**src/rtl/wb_trace_streamer_pkg.sv**
```systemverilog
// Shared types and constants for the writeback trace streamer.
package trace_pkg;

  // One captured register write, in FIFO storage order.
  typedef struct packed {
    logic [31:0] pc;
    logic [4:0]  rd;
    logic [31:0] data;
  } trace_entry_t;

  localparam logic [7:0] HDR_OK      = 8'hA5;
  localparam logic [7:0] HDR_LOSS    = 8'hA6;
  localparam int         FRAME_BYTES = 10;
  localparam int         FRAME_W     = 8 * FRAME_BYTES;
  localparam int         ENTRY_W     = $bits(trace_entry_t);

  typedef enum logic {
    IDLE = 1'b0,
    SEND = 1'b1
  } trace_state_e;

  // Lays out a frame with byte0 in the low byte: header, rd, pc (LE), data (LE).
  function automatic logic [FRAME_W-1:0] build_frame(input trace_entry_t e, input logic loss);
    logic [7:0] hdr;
    hdr = loss ? HDR_LOSS : HDR_OK;
    build_frame = {e.data, e.pc, 3'b000, e.rd, hdr};
  endfunction

endpackage

```
**src/rtl/wb_trace_streamer_if.sv**
```systemverilog
// Bus bundles for the trace streamer: writeback tap in, byte stream out.

// Writeback tap; the core side drives it, the streamer observes it.
interface wb_trace_wb_if;
  logic        wb_we;
  logic [4:0]  wb_rd;
  logic [31:0] wb_data;
  logic [31:0] wb_pc;

  modport master (output wb_we, wb_rd, wb_data, wb_pc);
  modport slave  (input  wb_we, wb_rd, wb_data, wb_pc);
endinterface

// Byte-wide valid/ready stream; the streamer is the master.
interface wb_trace_tx_if;
  logic [7:0] tx_data;
  logic       tx_valid;
  logic       tx_ready;

  modport master (output tx_data, tx_valid, input  tx_ready);
  modport slave  (input  tx_data, tx_valid, output tx_ready);
endinterface

```
**src/rtl/wb_trace_streamer_sync_fifo.sv**
```systemverilog
// Single-clock FIFO with registered full/empty flags. A push into a full
// FIFO is accepted when a pop happens in the same cycle.
module sync_fifo #(
  parameter int WIDTH = 8,
  parameter int DEPTH = 8
) (
  input  logic                       clk,
  input  logic                       rst_n,
  input  logic                       push,
  input  logic                       pop,
  input  logic [WIDTH-1:0]           wr_data,
  output logic [WIDTH-1:0]           rd_data,
  output logic                       full,
  output logic                       empty,
  output logic [$clog2(DEPTH):0]     count
);
  localparam int            AW       = $clog2(DEPTH);
  localparam logic [AW-1:0] PTR_ONE  = AW'(1'b1);
  localparam logic [AW:0]   CNT_ONE  = (AW+1)'(1'b1);
  localparam logic [AW:0]   CNT_ZERO = {(AW+1){1'b0}};
  localparam logic [AW:0]   CNT_FULL = (AW+1)'(DEPTH);

  logic [WIDTH-1:0] mem_r [DEPTH];
  logic [AW-1:0]    wr_ptr_r;
  logic [AW-1:0]    rd_ptr_r;
  logic [AW:0]      count_r;
  logic             full_r;
  logic             empty_r;
  logic             do_push_s;
  logic             do_pop_s;
  logic [AW:0]      count_next_s;

  // Qualify requests against the flags and work out the next occupancy.
  always_comb begin
    do_pop_s  = pop && !empty_r;
    do_push_s = push && (!full_r || do_pop_s);
    if (do_push_s && !do_pop_s) begin
      count_next_s = count_r + CNT_ONE;
    end else if (do_pop_s && !do_push_s) begin
      count_next_s = count_r - CNT_ONE;
    end else begin
      count_next_s = count_r;
    end
  end

  // Pointers, occupancy and the registered flags.
  always_ff @(posedge clk or negedge rst_n) begin
    if (!rst_n) begin
      wr_ptr_r <= {AW{1'b0}};
      rd_ptr_r <= {AW{1'b0}};
      count_r  <= CNT_ZERO;
      full_r   <= 1'b0;
      empty_r  <= 1'b1;
    end else begin
      if (do_push_s) begin
        wr_ptr_r <= wr_ptr_r + PTR_ONE;
      end
      if (do_pop_s) begin
        rd_ptr_r <= rd_ptr_r + PTR_ONE;
      end
      count_r <= count_next_s;
      full_r  <= (count_next_s == CNT_FULL);
      empty_r <= (count_next_s == CNT_ZERO);
    end
  end

  // Storage array; contents are only meaningful between the pointers, so no reset.
  always_ff @(posedge clk) begin
    if (do_push_s) begin
      mem_r[wr_ptr_r] <= wr_data;
    end
  end

  assign rd_data = mem_r[rd_ptr_r];
  assign full    = full_r;
  assign empty   = empty_r;
  assign count   = count_r;

endmodule

```
**src/rtl/wb_trace_streamer.sv**
```systemverilog
// Writeback trace streamer: captures retiring register writes into a FIFO and
// serialises each one as a 10-byte frame on a byte-wide valid/ready port.
module wb_trace_streamer
  import trace_pkg::*;
#(
  parameter int DEPTH = 8,
  parameter int CNT_W = 16
) (
  input  logic             clk,
  input  logic             rst_n,
  input  logic             trace_en,
  wb_trace_wb_if.slave     wb,
  wb_trace_tx_if.master    tx,
  output logic [CNT_W-1:0] drop_cnt,
  output logic             busy
);
  localparam int            CW        = $clog2(DEPTH) + 1;
  localparam logic [CW-1:0] ONE_ENTRY = CW'(1'b1);
  localparam logic [3:0]    LAST_IDX  = 4'(FRAME_BYTES - 1);
  localparam logic [CNT_W-1:0] CNT_INC = CNT_W'(1'b1);

  trace_state_e       state_r, state_next_s;
  logic [FRAME_W-1:0] frame_r, frame_next_s;
  logic [3:0]         byte_idx_r, idx_next_s, idx_inc_s;
  logic [7:0]         tx_data_r, tx_data_next_s;
  logic               tx_valid_r, tx_valid_next_s;
  logic               loss_r, loss_next_s;
  logic [CNT_W-1:0]   drop_cnt_r, drop_cnt_next_s;
  logic               busy_r, busy_next_s;

  logic               event_s;
  logic               drop_s;
  logic               fifo_push_s;
  logic               fifo_pop_s;
  logic               fifo_full_s;
  logic               fifo_empty_s;
  logic [CW-1:0]      fifo_count_s;
  trace_entry_t       entry_in_s;
  trace_entry_t       fifo_head_s;
  logic [ENTRY_W-1:0] fifo_rd_data_s;

  sync_fifo #(
    .WIDTH (ENTRY_W),
    .DEPTH (DEPTH)
  ) u_fifo (
    .clk     (clk),
    .rst_n   (rst_n),
    .push    (fifo_push_s),
    .pop     (fifo_pop_s),
    .wr_data (entry_in_s),
    .rd_data (fifo_rd_data_s),
    .full    (fifo_full_s),
    .empty   (fifo_empty_s),
    .count   (fifo_count_s)
  );

  assign fifo_head_s = trace_entry_t'(fifo_rd_data_s);

  // Capture qualification; a full FIFO only loses the event if nothing pops this cycle.
  always_comb begin
    event_s          = trace_en && wb.wb_we && (wb.wb_rd != 5'd0);
    drop_s           = event_s && fifo_full_s && !fifo_pop_s;
    fifo_push_s      = event_s && !drop_s;
    entry_in_s.pc    = wb.wb_pc;
    entry_in_s.rd    = wb.wb_rd;
    entry_in_s.data  = wb.wb_data;
  end

  // Serialiser next-state: pops frames and advances the registered output byte.
  always_comb begin
    state_next_s    = state_r;
    frame_next_s    = frame_r;
    idx_next_s      = byte_idx_r;
    tx_valid_next_s = tx_valid_r;
    tx_data_next_s  = tx_data_r;
    fifo_pop_s      = 1'b0;
    idx_inc_s       = byte_idx_r + 4'd1;
    case (state_r)
      IDLE: begin
        tx_valid_next_s = 1'b0;
        if (!fifo_empty_s) begin
          fifo_pop_s   = 1'b1;
          frame_next_s = build_frame(fifo_head_s, loss_r);
          idx_next_s   = 4'd0;
          state_next_s = SEND;
        end else begin
          state_next_s = IDLE;
        end
      end
      SEND: begin
        if (!tx_valid_r) begin
          // Frame was just loaded from IDLE; present its header.
          tx_valid_next_s = 1'b1;
          tx_data_next_s  = frame_r[7:0];
        end else if (tx.tx_ready) begin
          if (byte_idx_r == LAST_IDX) begin
            if (!fifo_empty_s) begin
              // Chain straight into the next frame with no idle beat.
              fifo_pop_s     = 1'b1;
              frame_next_s   = build_frame(fifo_head_s, loss_r);
              idx_next_s     = 4'd0;
              tx_data_next_s = frame_next_s[7:0];
            end else begin
              state_next_s    = IDLE;
              tx_valid_next_s = 1'b0;
            end
          end else begin
            idx_next_s     = idx_inc_s;
            tx_data_next_s = 8'(frame_r >> {idx_inc_s, 3'b000});
          end
        end else begin
          // Stalled: hold the current byte.
          tx_data_next_s = tx_data_r;
        end
      end
      default: begin
        state_next_s    = IDLE;
        tx_valid_next_s = 1'b0;
      end
    endcase
  end

  // Loss flag, saturating drop counter and busy indication for the next cycle.
  always_comb begin
    if (drop_s) begin
      loss_next_s = 1'b1;
    end else if (fifo_pop_s) begin
      loss_next_s = 1'b0;
    end else begin
      loss_next_s = loss_r;
    end
    if (drop_s && (drop_cnt_r != {CNT_W{1'b1}})) begin
      drop_cnt_next_s = drop_cnt_r + CNT_INC;
    end else begin
      drop_cnt_next_s = drop_cnt_r;
    end
    busy_next_s = (state_next_s == SEND) || fifo_push_s ||
                  (fifo_pop_s ? (fifo_count_s > ONE_ENTRY) : !fifo_empty_s);
  end

  // State and output registers; reset abandons any frame in flight.
  always_ff @(posedge clk or negedge rst_n) begin
    if (!rst_n) begin
      state_r    <= IDLE;
      frame_r    <= {FRAME_W{1'b0}};
      byte_idx_r <= 4'd0;
      tx_valid_r <= 1'b0;
      tx_data_r  <= 8'h00;
      loss_r     <= 1'b0;
      drop_cnt_r <= {CNT_W{1'b0}};
      busy_r     <= 1'b0;
    end else begin
      state_r    <= state_next_s;
      frame_r    <= frame_next_s;
      byte_idx_r <= idx_next_s;
      tx_valid_r <= tx_valid_next_s;
      tx_data_r  <= tx_data_next_s;
      loss_r     <= loss_next_s;
      drop_cnt_r <= drop_cnt_next_s;
      busy_r     <= busy_next_s;
    end
  end

  assign tx.tx_data  = tx_data_r;
  assign tx.tx_valid = tx_valid_r;
  assign drop_cnt    = drop_cnt_r;
  assign busy        = busy_r;

endmodule

```
**src/flat_wrapper.sv**
```systemverilog
// flat-port wrapper written by rule: the top's interface ports become plain ports
module wb_trace_streamer_flat import trace_pkg::*;
#(
  parameter int DEPTH = 8,
  parameter int CNT_W = 16
)
  (clk, rst_n, trace_en, drop_cnt, busy, wb_wb_we, wb_wb_rd, wb_wb_data, wb_wb_pc, tx_tx_data, tx_tx_valid, tx_tx_ready);
  wb_trace_wb_if wb_i ();
  wb_trace_tx_if tx_i ();
  input  logic clk;
  input  logic rst_n;
  input  logic trace_en;
  output logic [CNT_W-1:0] drop_cnt;
  output logic busy;
  input wire logic [$bits(wb_i.wb_we)-1:0] wb_wb_we;
  input wire logic [$bits(wb_i.wb_rd)-1:0] wb_wb_rd;
  input wire logic [$bits(wb_i.wb_data)-1:0] wb_wb_data;
  input wire logic [$bits(wb_i.wb_pc)-1:0] wb_wb_pc;
  output wire logic [$bits(tx_i.tx_data)-1:0] tx_tx_data;
  output wire logic [$bits(tx_i.tx_valid)-1:0] tx_tx_valid;
  input wire logic [$bits(tx_i.tx_ready)-1:0] tx_tx_ready;
  assign wb_i.wb_we = wb_wb_we;
  assign wb_i.wb_rd = wb_wb_rd;
  assign wb_i.wb_data = wb_wb_data;
  assign wb_i.wb_pc = wb_wb_pc;
  assign tx_tx_data = tx_i.tx_data;
  assign tx_tx_valid = tx_i.tx_valid;
  assign tx_i.tx_ready = tx_tx_ready;
  wb_trace_streamer #(.DEPTH(DEPTH), .CNT_W(CNT_W)) u_core (.clk(clk), .rst_n(rst_n), .trace_en(trace_en), .wb(wb_i), .tx(tx_i), .drop_cnt(drop_cnt), .busy(busy));
endmodule
```
**config.mk**
```make
export PLATFORM = asap7
export DESIGN_NAME = wb_trace_streamer_flat
export DESIGN_NICKNAME = d
export VERILOG_FILES = /design/src/rtl/wb_trace_streamer_pkg.sv /design/src/rtl/wb_trace_streamer_if.sv /design/src/rtl/wb_trace_streamer_sync_fifo.sv /design/src/rtl/wb_trace_streamer.sv /design/src/flat_wrapper.sv
export SDC_FILE = /design/constraint.sdc
export NUM_CORES = 1
export LEC_CHECK = 0
export BUFFER_PORTS_ARGS = -buffer_cell BUFx2_ASAP7_75t_R
export CAP_MARGIN = 20
export CORE_MARGIN = 1
export CORE_UTILIZATION = 60
export CORNER = TC
export DETAILED_ROUTE_END_ITERATION = 7
export GPL_TIMING_DRIVEN = 0
export PLACE_DENSITY_LB_ADDON = 0.25
export SYNTH_ARGS = -nofsm -noshare
export SYNTH_HDL_FRONTEND = slang
export SYNTH_SLANG_ARGS = --single-unit
```
**constraint.sdc**
```tcl
# times in ps, capacitances in fF
create_clock -name clk -period 560 [get_ports clk]
set_input_delay 112 -clock clk [delete_from_list [all_inputs] [get_ports clk]]
set_output_delay 112 -clock clk [all_outputs]
set_load 10 [all_outputs]
```
== Word-level counts from Yosys, hierarchy flattened ==
Memory sizes are Yosys's and may differ from the RTL's.
Cells that the tools add are included.

* $add $sub $neg: 6
* Bitwise operators: 1
* Order comparisons: 1
* Reductions and logical operators: 25
* Equality and inequality tests: 8
* Shifts and indexed selects: 1
* Mux-type cells: 32

{| class="wikitable"
|+ Operators with widths
! kind !! number
|-
| $mux 80 || 4
|-
| $pmux 80 s2 || 1
|-
| $shr 80x7->8 || 1
|-
| $mux 8 || 4
|-
| $mux 4 || 6
|-
| $add 16x1->16 const B || 1
|-
| $ne 16x16->1 const B || 1
|-
| $mux 1 || 12
|-
| $logic_and 1x1->1 || 10
|-
| $add 4x1->4 const B || 2
|-
| $eq 4x4->1 const B || 2
|-
| $ne 2x2->1 const B || 4
|-
| $pmux 4 s2 || 1
|-
| $add 3x1->3 const B || 2
|-
| $logic_not 1->1 || 6
|-
| $pmux 1 s2 || 3
|-
| $reduce_and 3->1 || 2
|-
| $reduce_bool 5->1 || 1
|-
| $gt 4x1->1 const B || 1
|-
| $logic_not 4->1 || 1
|-
| $sub 4x1->4 const B || 1
|-
| $logic_or 1x1->1 || 3
|-
| $ne 3x3->1 const B || 1
|-
| $mux 2 || 1
|-
| 3 further kinds || 3
|}

* RAM bits: 552
* Bits of input ports: 74
* Output and inout bits: 26
* Memories: 1
* Flip-flop bits (word level): 124

{| class="wikitable"
|+ Memory list
! name !! words !! width !! rd ports !! clocked after memory_dff !! write ports !! line !! RTL
|-
| u_core.u_fifo.mem_r || 8 || 69 || 1 || 0 || 1 || wb_trace_streamer_sync_fifo.sv:23 || <nowiki>logic [WIDTH-1:0] mem_r [DEPTH];</nowiki>
|}

== Depth between registers and ports, before layout ==
* Depth in word-level cells: 15
* Gate-level depth with buffers: 9

== Modules after synthesis ==
A second synthesis with hierarchy kept.

* Cells, all modules: 3494
* Area total of the unflattened synthesis: 465.744 µm²

{| class="wikitable"
|+ Modules (own cells, without submodules)
! module !! cells an instance !! times used !! seq. area each (µm²) !! area each (µm²)
|-
| sync_fifo || 2999 || 1 || 165.512 || 388.936
|-
| wb_trace_streamer || 495 || 1 || 39.424 || 76.807
|}

== Least setup slack after synthesis ==
No wires, ideal clock.

* Kind: input-to-reg
* Start point: input wb_wb_rd[0]
* End point: memory u_core.u_fifo.mem_r[5][48] (netlist bit)
* Path buffers: 3
* Path slack: 195.1 ps
* Required time: 542.5 ps
* Stages on the path: 7
* Arrival time: 347.4 ps
* Cell sequence: BUFx3 OR5x2 NAND3x2 OR5x2 BUFx3 BUFx3 OA21x2

* Cells in the longest elaborated chain, start to end: 9

{| class="wikitable"
|+ RTL lines
! what !! line !! RTL
|-
| start: declaration || flat_wrapper.sv:16 || <nowiki>input wire logic [$bits(wb_i.wb_rd)-1:0] wb_wb_rd;</nowiki>
|-
| $reduce_bool 5->1 (*) || wb_trace_streamer.sv:61 || <nowiki>event_s = trace_en && wb.wb_we && (wb.wb_rd != 5'd0);</nowiki>
|-
| $logic_and 1x1->1 (*) || wb_trace_streamer.sv:61 ||
|-
| $logic_and 1x1->1 (2 in a row) || wb_trace_streamer.sv:62 || <nowiki>drop_s = event_s && fifo_full_s && !fifo_pop_s;</nowiki>
|-
| $logic_not 1->1 || wb_trace_streamer.sv:63 || <nowiki>fifo_push_s = event_s && !drop_s;</nowiki>
|-
| $logic_and 1x1->1 (*) || wb_trace_streamer.sv:63 ||
|-
| $logic_and 1x1->1 (*) || wb_trace_streamer_sync_fifo.sv:36 || <nowiki>do_push_s = push && (!full_r || do_pop_s);</nowiki>
|-
| $mux 1 (*) || wb_trace_streamer_sync_fifo.sv:69 || <nowiki>if (do_push_s) begin</nowiki>
|-
| $mux 1 (implied by the code) (*) || wb_trace_streamer_sync_fifo.sv:70 || <nowiki>mem_r[wr_ptr_r] <= wr_data;</nowiki>
|-
| end: declaration || wb_trace_streamer_sync_fifo.sv:23 ||
|}

Every way passes the cells marked *; elsewhere a longest branch is shown, timed or not.

== Worst setup path in the final report ==
* Start point: register u_core.u_fifo.rd_ptr_r[0]
* End point: register u_core.frame_r[38]

* Cells in the longest elaborated chain, start to end: 6

{| class="wikitable"
|+ RTL lines
! what !! line !! RTL
|-
| start: declaration || wb_trace_streamer_sync_fifo.sv:25 || <nowiki>logic [AW-1:0] rd_ptr_r;</nowiki>
|-
| start signal: assignment || wb_trace_streamer_sync_fifo.sv:50 || <nowiki>rd_ptr_r <= {AW{1'b0}};</nowiki>
|-
| start signal: assignment || wb_trace_streamer_sync_fifo.sv:59 || <nowiki>rd_ptr_r <= rd_ptr_r + PTR_ONE;</nowiki>
|-
| $mem_v2 8x69 (*) || -- ||
|-
| $mux 80 (*) || wb_trace_streamer.sv:81, wb_trace_streamer.sv:97 ||
|-
| $mux 80 || wb_trace_streamer.sv:96 || <nowiki>if (byte_idx_r == LAST_IDX) begin</nowiki>
|-
| $mux 80 || wb_trace_streamer.sv:95 || <nowiki>end else if (tx.tx_ready) begin</nowiki>
|-
| $mux 80 || wb_trace_streamer.sv:91 || <nowiki>if (!tx_valid_r) begin</nowiki>
|-
| $pmux 80 s2 (*) || wb_trace_streamer.sv:78 || <nowiki>case (state_r)</nowiki>
|-
| end signal: assignment || wb_trace_streamer.sv:145 || <nowiki>frame_r <= {FRAME_W{1'b0}};</nowiki>
|-
| end signal: assignment || wb_trace_streamer.sv:154 || <nowiki>frame_r <= frame_next_s;</nowiki>
|-
| end: declaration || wb_trace_streamer.sv:23 || <nowiki>logic [FRAME_W-1:0] frame_r, frame_next_s;</nowiki>
|}

Every way passes the cells marked *; elsewhere a longest branch is shown, timed or not. The select of a mux whose other input is x is not followed.
A chain may end at the register's enable or synchronous reset.

==> impl_results.md <==
* Global-route usage over all layers at a little over an eighth
* Maximum vdd drop at between 0.005 and 0.006 V
* Final setup skew at between 10 and 15 ps
* Number of optimization iterations in the first detailed-route pass at 4
* Clk Tree Root Cell: BUFx8
* Detailed-route wire length at slightly above 10 mm
* Post-CTS resize count at 0
* Crit Reg-Reg Endpoint: u_core.frame_r[38]
* Ys flop type: DFFHQNx1
* Overflow left after global routing at 0
* Path class of the lowest-slack min-delay path: input pin to async pin
* Fraction of post-synthesis cell area in the top cell type by area at about a third
* Last weighted congestion value of the routability-driven placer at between 0.5 and 0.6
* Port Buffers at between 90 and 100
* Unrepaired setup endpoints after global routing: false
* Clock-pin slew on the worst setup and hold paths at about 21 ps
* M3 wirelength from detailed routing at around 4.9 mm
* I/O pin total at 100
* Final worst-path cycle share at approximately 74%
* Die Y-Extent at 29.9 um
* M4 WL post-DR at between 1 and 1.5 mm
* Dpl hpwl at 7.32 mm
* Critical path type: flip-flop to flip-flop
* M2 wire length at 3.80 mm
* Number of global-route vias before repair at about 27,000
* First-pass GRT wire length at between 15 and 20 mm
* Critical register-to-register path startpoint: u_core.u_fifo.rd_ptr_r[0]
* Fin. max-slew vios at 0
* Final Hold Violating Endpoints at 0
* Worst Tran Pin Value at 139 ps
* Pin count of the biggest net entering global routing at between 40 and 50
* Mapped cell area at between 400 and 500 sq um
* Post-Syn Area per Cell at 0.135 sq um
* Element type at the critical path end: flip-flop
* Relative slew margins at a little under three fifths
* Fmax at ~2400 MHz
* Leakage at approximately 420 nW
* Flop and latch count out of synthesis at ~670
* Pwr per Cell Area at roughly 16,000 nW/um^2
* Number of nets at the end of the flow at approximately 3,800
* Area added between synthesis and finish at 7.76%
* Biggest area consumer among synthesized cells: DFFHQNx1
* Total negative slack for setup checks at 0 ps
* Via-per-instance ratio at 7.76
* Crit path DAT at approximately 480 ps
* Total number of vias at about 31,000
* Setup violators final at 0
* Number of violations reported at the end of detailed-routing iteration 0 at around 770
* Ys Warns at 1
* Design area at ~500 sq um
* Number of max-cap violations at 0
* Number of hold buffers added after cts at 0
* Length in cells of the worst reg-to-reg path at 9
* Required @ worst endpoint at between 600 and 700 ps
* Number of library cell types mapped by synthesis at 49
* Number of buffers inserted during clock tree synthesis at 36
* Critical Path Start Type: flip-flop
* Fraction of final layout cells sized beyond drive strength 1 at a little over a third
* Number of standard cells in the final layout excluding fillers at ~4,000
* Number of standard cells after synthesis at around 3,400
* Level count of the clock H-tree at 2
* TritonCTS sink count at 668
* Latest clock arrival within the worst-skew pair at ~96 ps
* Run status: completed
* Buffer count from post-CTS setup fixing at 0
* Proportion of register bits with asynchronous set or reset after synthesis at 17.4%
* Average wire per standard cell at 2.53 um
* Rows at 102
* Filler Cell Count at 4,144
* Post-route DRC at 0
* Buffer levels on the longest clock path at 3
* Register-to-register setup slack at about 150 ps
* DIE WIDTH at between 20 and 30 um
* Count of antenna diodes in the layout at 0
* Number of routed nets with antenna violations at 0
* Maximum fanout along the worst path at 10
* Placed instance count at ~4,000
* Placed cell areas at between 400 and 500 sq um
* Initial standard-cell utilization of the core at roughly three fifths
* Floorplan Core Area at about 770 sq um
* Part of the Yosys area used for sequential elements at between 40% and 50%
* Total die area at slightly below 900 sq um
* Fin crit period at 414 ps
* Dominant cells by area after synthesis: DFFHQNx1 35%, DFFASRHQNx1 9.4%, AO21x1 7.5%
* Clock tree from TritonCTS: done
worst max-delay path: stages, from the launching register on:
cell         delay, ps
DFFASRHQNx1         57
BUFx2               24
BUFx2               50
BUFx2               61
BUFx2               50
OA211x2             36
INVx1                8
OA211x2             35
OR3x1               37
OAI21x1             11
worst max-delay path by stage:
stage / startpoint / to / slack, ps / cells after the start
4_1_cts: u_core.u_fifo.rd_ptr_r[1] / u_core.frame_r[52] / 146 / 6
3_5_place_dp: wb_wb_rd[0] / u_core.u_fifo.mem_r[5][29] / 139 / 7
6_report: u_core.u_fifo.rd_ptr_r[0] / u_core.frame_r[38] / 146 / 9
2_1_floorplan: wb_wb_rd[0] / u_core.u_fifo.mem_r[5][48] / 195 / 7
5_1_grt: u_core.u_fifo.rd_ptr_r[1] / u_core.frame_r[53] / 133 / 6
3_3_place_gp: rst_n / u_core.u_fifo.empty / 133 / 1
registers in the layout (all words and copies together), names as in the netlist:
| register | flops |
|---|---|
| u_core.u_fifo.empty | 1 |
| u_core.u_fifo.rd_ptr_r | 3 |
| u_core.frame_r | 72 |
| u_core.u_fifo.mem_r | 552 |
| u_core.u_fifo.count | 4 |
| u_core.tx.tx_data | 8 |
| u_core.state_r | 1 |
| u_core.tx.tx_valid | 1 |
| u_core.loss_r | 1 |
| u_core.byte_idx_r | 4 |
| u_core.u_fifo.full | 1 |
| u_core.busy | 1 |
| u_core.drop_cnt | 16 |
| u_core.u_fifo.wr_ptr_r | 3 |
area by class of cell:
class                      count  area [sq um]  share of cell area [%]
tap                          256          7.46                    1.49
timing repair buffer          96          7.74                    1.54
inverter                     337          14.8                    2.96
clock inverter                14          1.55                   0.308
buffer                       266          28.5                    5.68
multi-input combinational   2177           217                    43.3
tie                          116          5.07                    1.01
sequential                   668           205                    40.8
clock buffer                  50          14.3                    2.86
report_power, final:
group | switching (W) | total (W) | leakage [nW] | internal [W]
combinational | 0.00146 | 0.00342 | 249 | 0.00196
clock | 0.000501 | 0.00106 | 23.7 | 0.000555
sequential | 0.000591 | 0.00331 | 147 | 0.00272
stage by stage:
step | total power [W] | setup WS (ps) | hold slack (ps) | utilization [%]
after detailed placement | 0.00675 | 139 | 56.0 | 63.4
after global placement | 0.00671 | 133 | 56.4 | 63.3
after global routing | 0.00801 | 133 | 21.0 | 65.5
after floorplan | 0.00631 | 195 | 53.5 | -
final | 0.00778 | 146 | 25.9 | 65.5
after CTS | 0.00777 | 146 | 22.8 | 65.5
per-layer routing:
metal | GRT usage, % | share of wire, % | up-vias
M6 | 0 | 0.030 | 0
M2 | 32.1 | 38 | 17000
M7 | 0 | 0 | -
M1 | - | - | 11800
M4 | 3.17 | 11 | 153
M5 | 1.88 | 1.8 | 4
M3 | 27.7 | 49 | 1935
cell usage after synthesis (5+ instances only):
| cell | n |
|---|---|
| DFFHQNx1 | 552 |
| AO21x1 | 401 |
| NAND2x1 | 370 |
| INVx1 | 335 |
| OA211x2 | 297 |
| NOR2x1 | 256 |
| OA21x2 | 223 |
| BUFx2 | 163 |
| AND2x2 | 155 |
| DFFASRHQNx1 | 116 |
| AO21x2 | 101 |
| NOR2x2 | 101 |
| OR3x1 | 93 |
| OAI21x1 | 80 |
| BUFx3 | 36 |
| BUFx12f | 35 |
| BUFx6f | 19 |
| XNOR2x2 | 15 |
| BUFx4f | 13 |
| OR4x1 | 13 |
| AND3x1 | 7 |
| OR2x2 | 7 |
| AND4x1 | 5 |
| AND5x2 | 5 |
| AO221x1 | 5 |
| AOI21x1 | 5 |
layout by cell type (no fill, tap or decap), types with 101 or more instances in the layout:
cell type / synthesis / final
OA211x2: 297 / 297
DFFHQNx1: 552 / 552
AO21x1: 401 / 401
TIEHIx1: 1 / 116
OA21x2: 223 / 223
INVx1: 335 / 335
AND2x2: 155 / 155
NOR2x1: 256 / 256
NAND2x1: 370 / 370
NOR2x2: 101 / 101
DFFASRHQNx1: 116 / 116
AO21x2: 101 / 101
BUFx2: 163 / 256
cells by family after synthesis:
family	count (synthesis)	share of synthesized area [%]
other cells	1	0.00940
compound gates	1130	24.9
xor+xnor	20	0.705
simple gates	1027	21.0
flops	668	44.0
buf+inv	603	9.31
No activity file was read; power rests on OpenSTA's default activity.
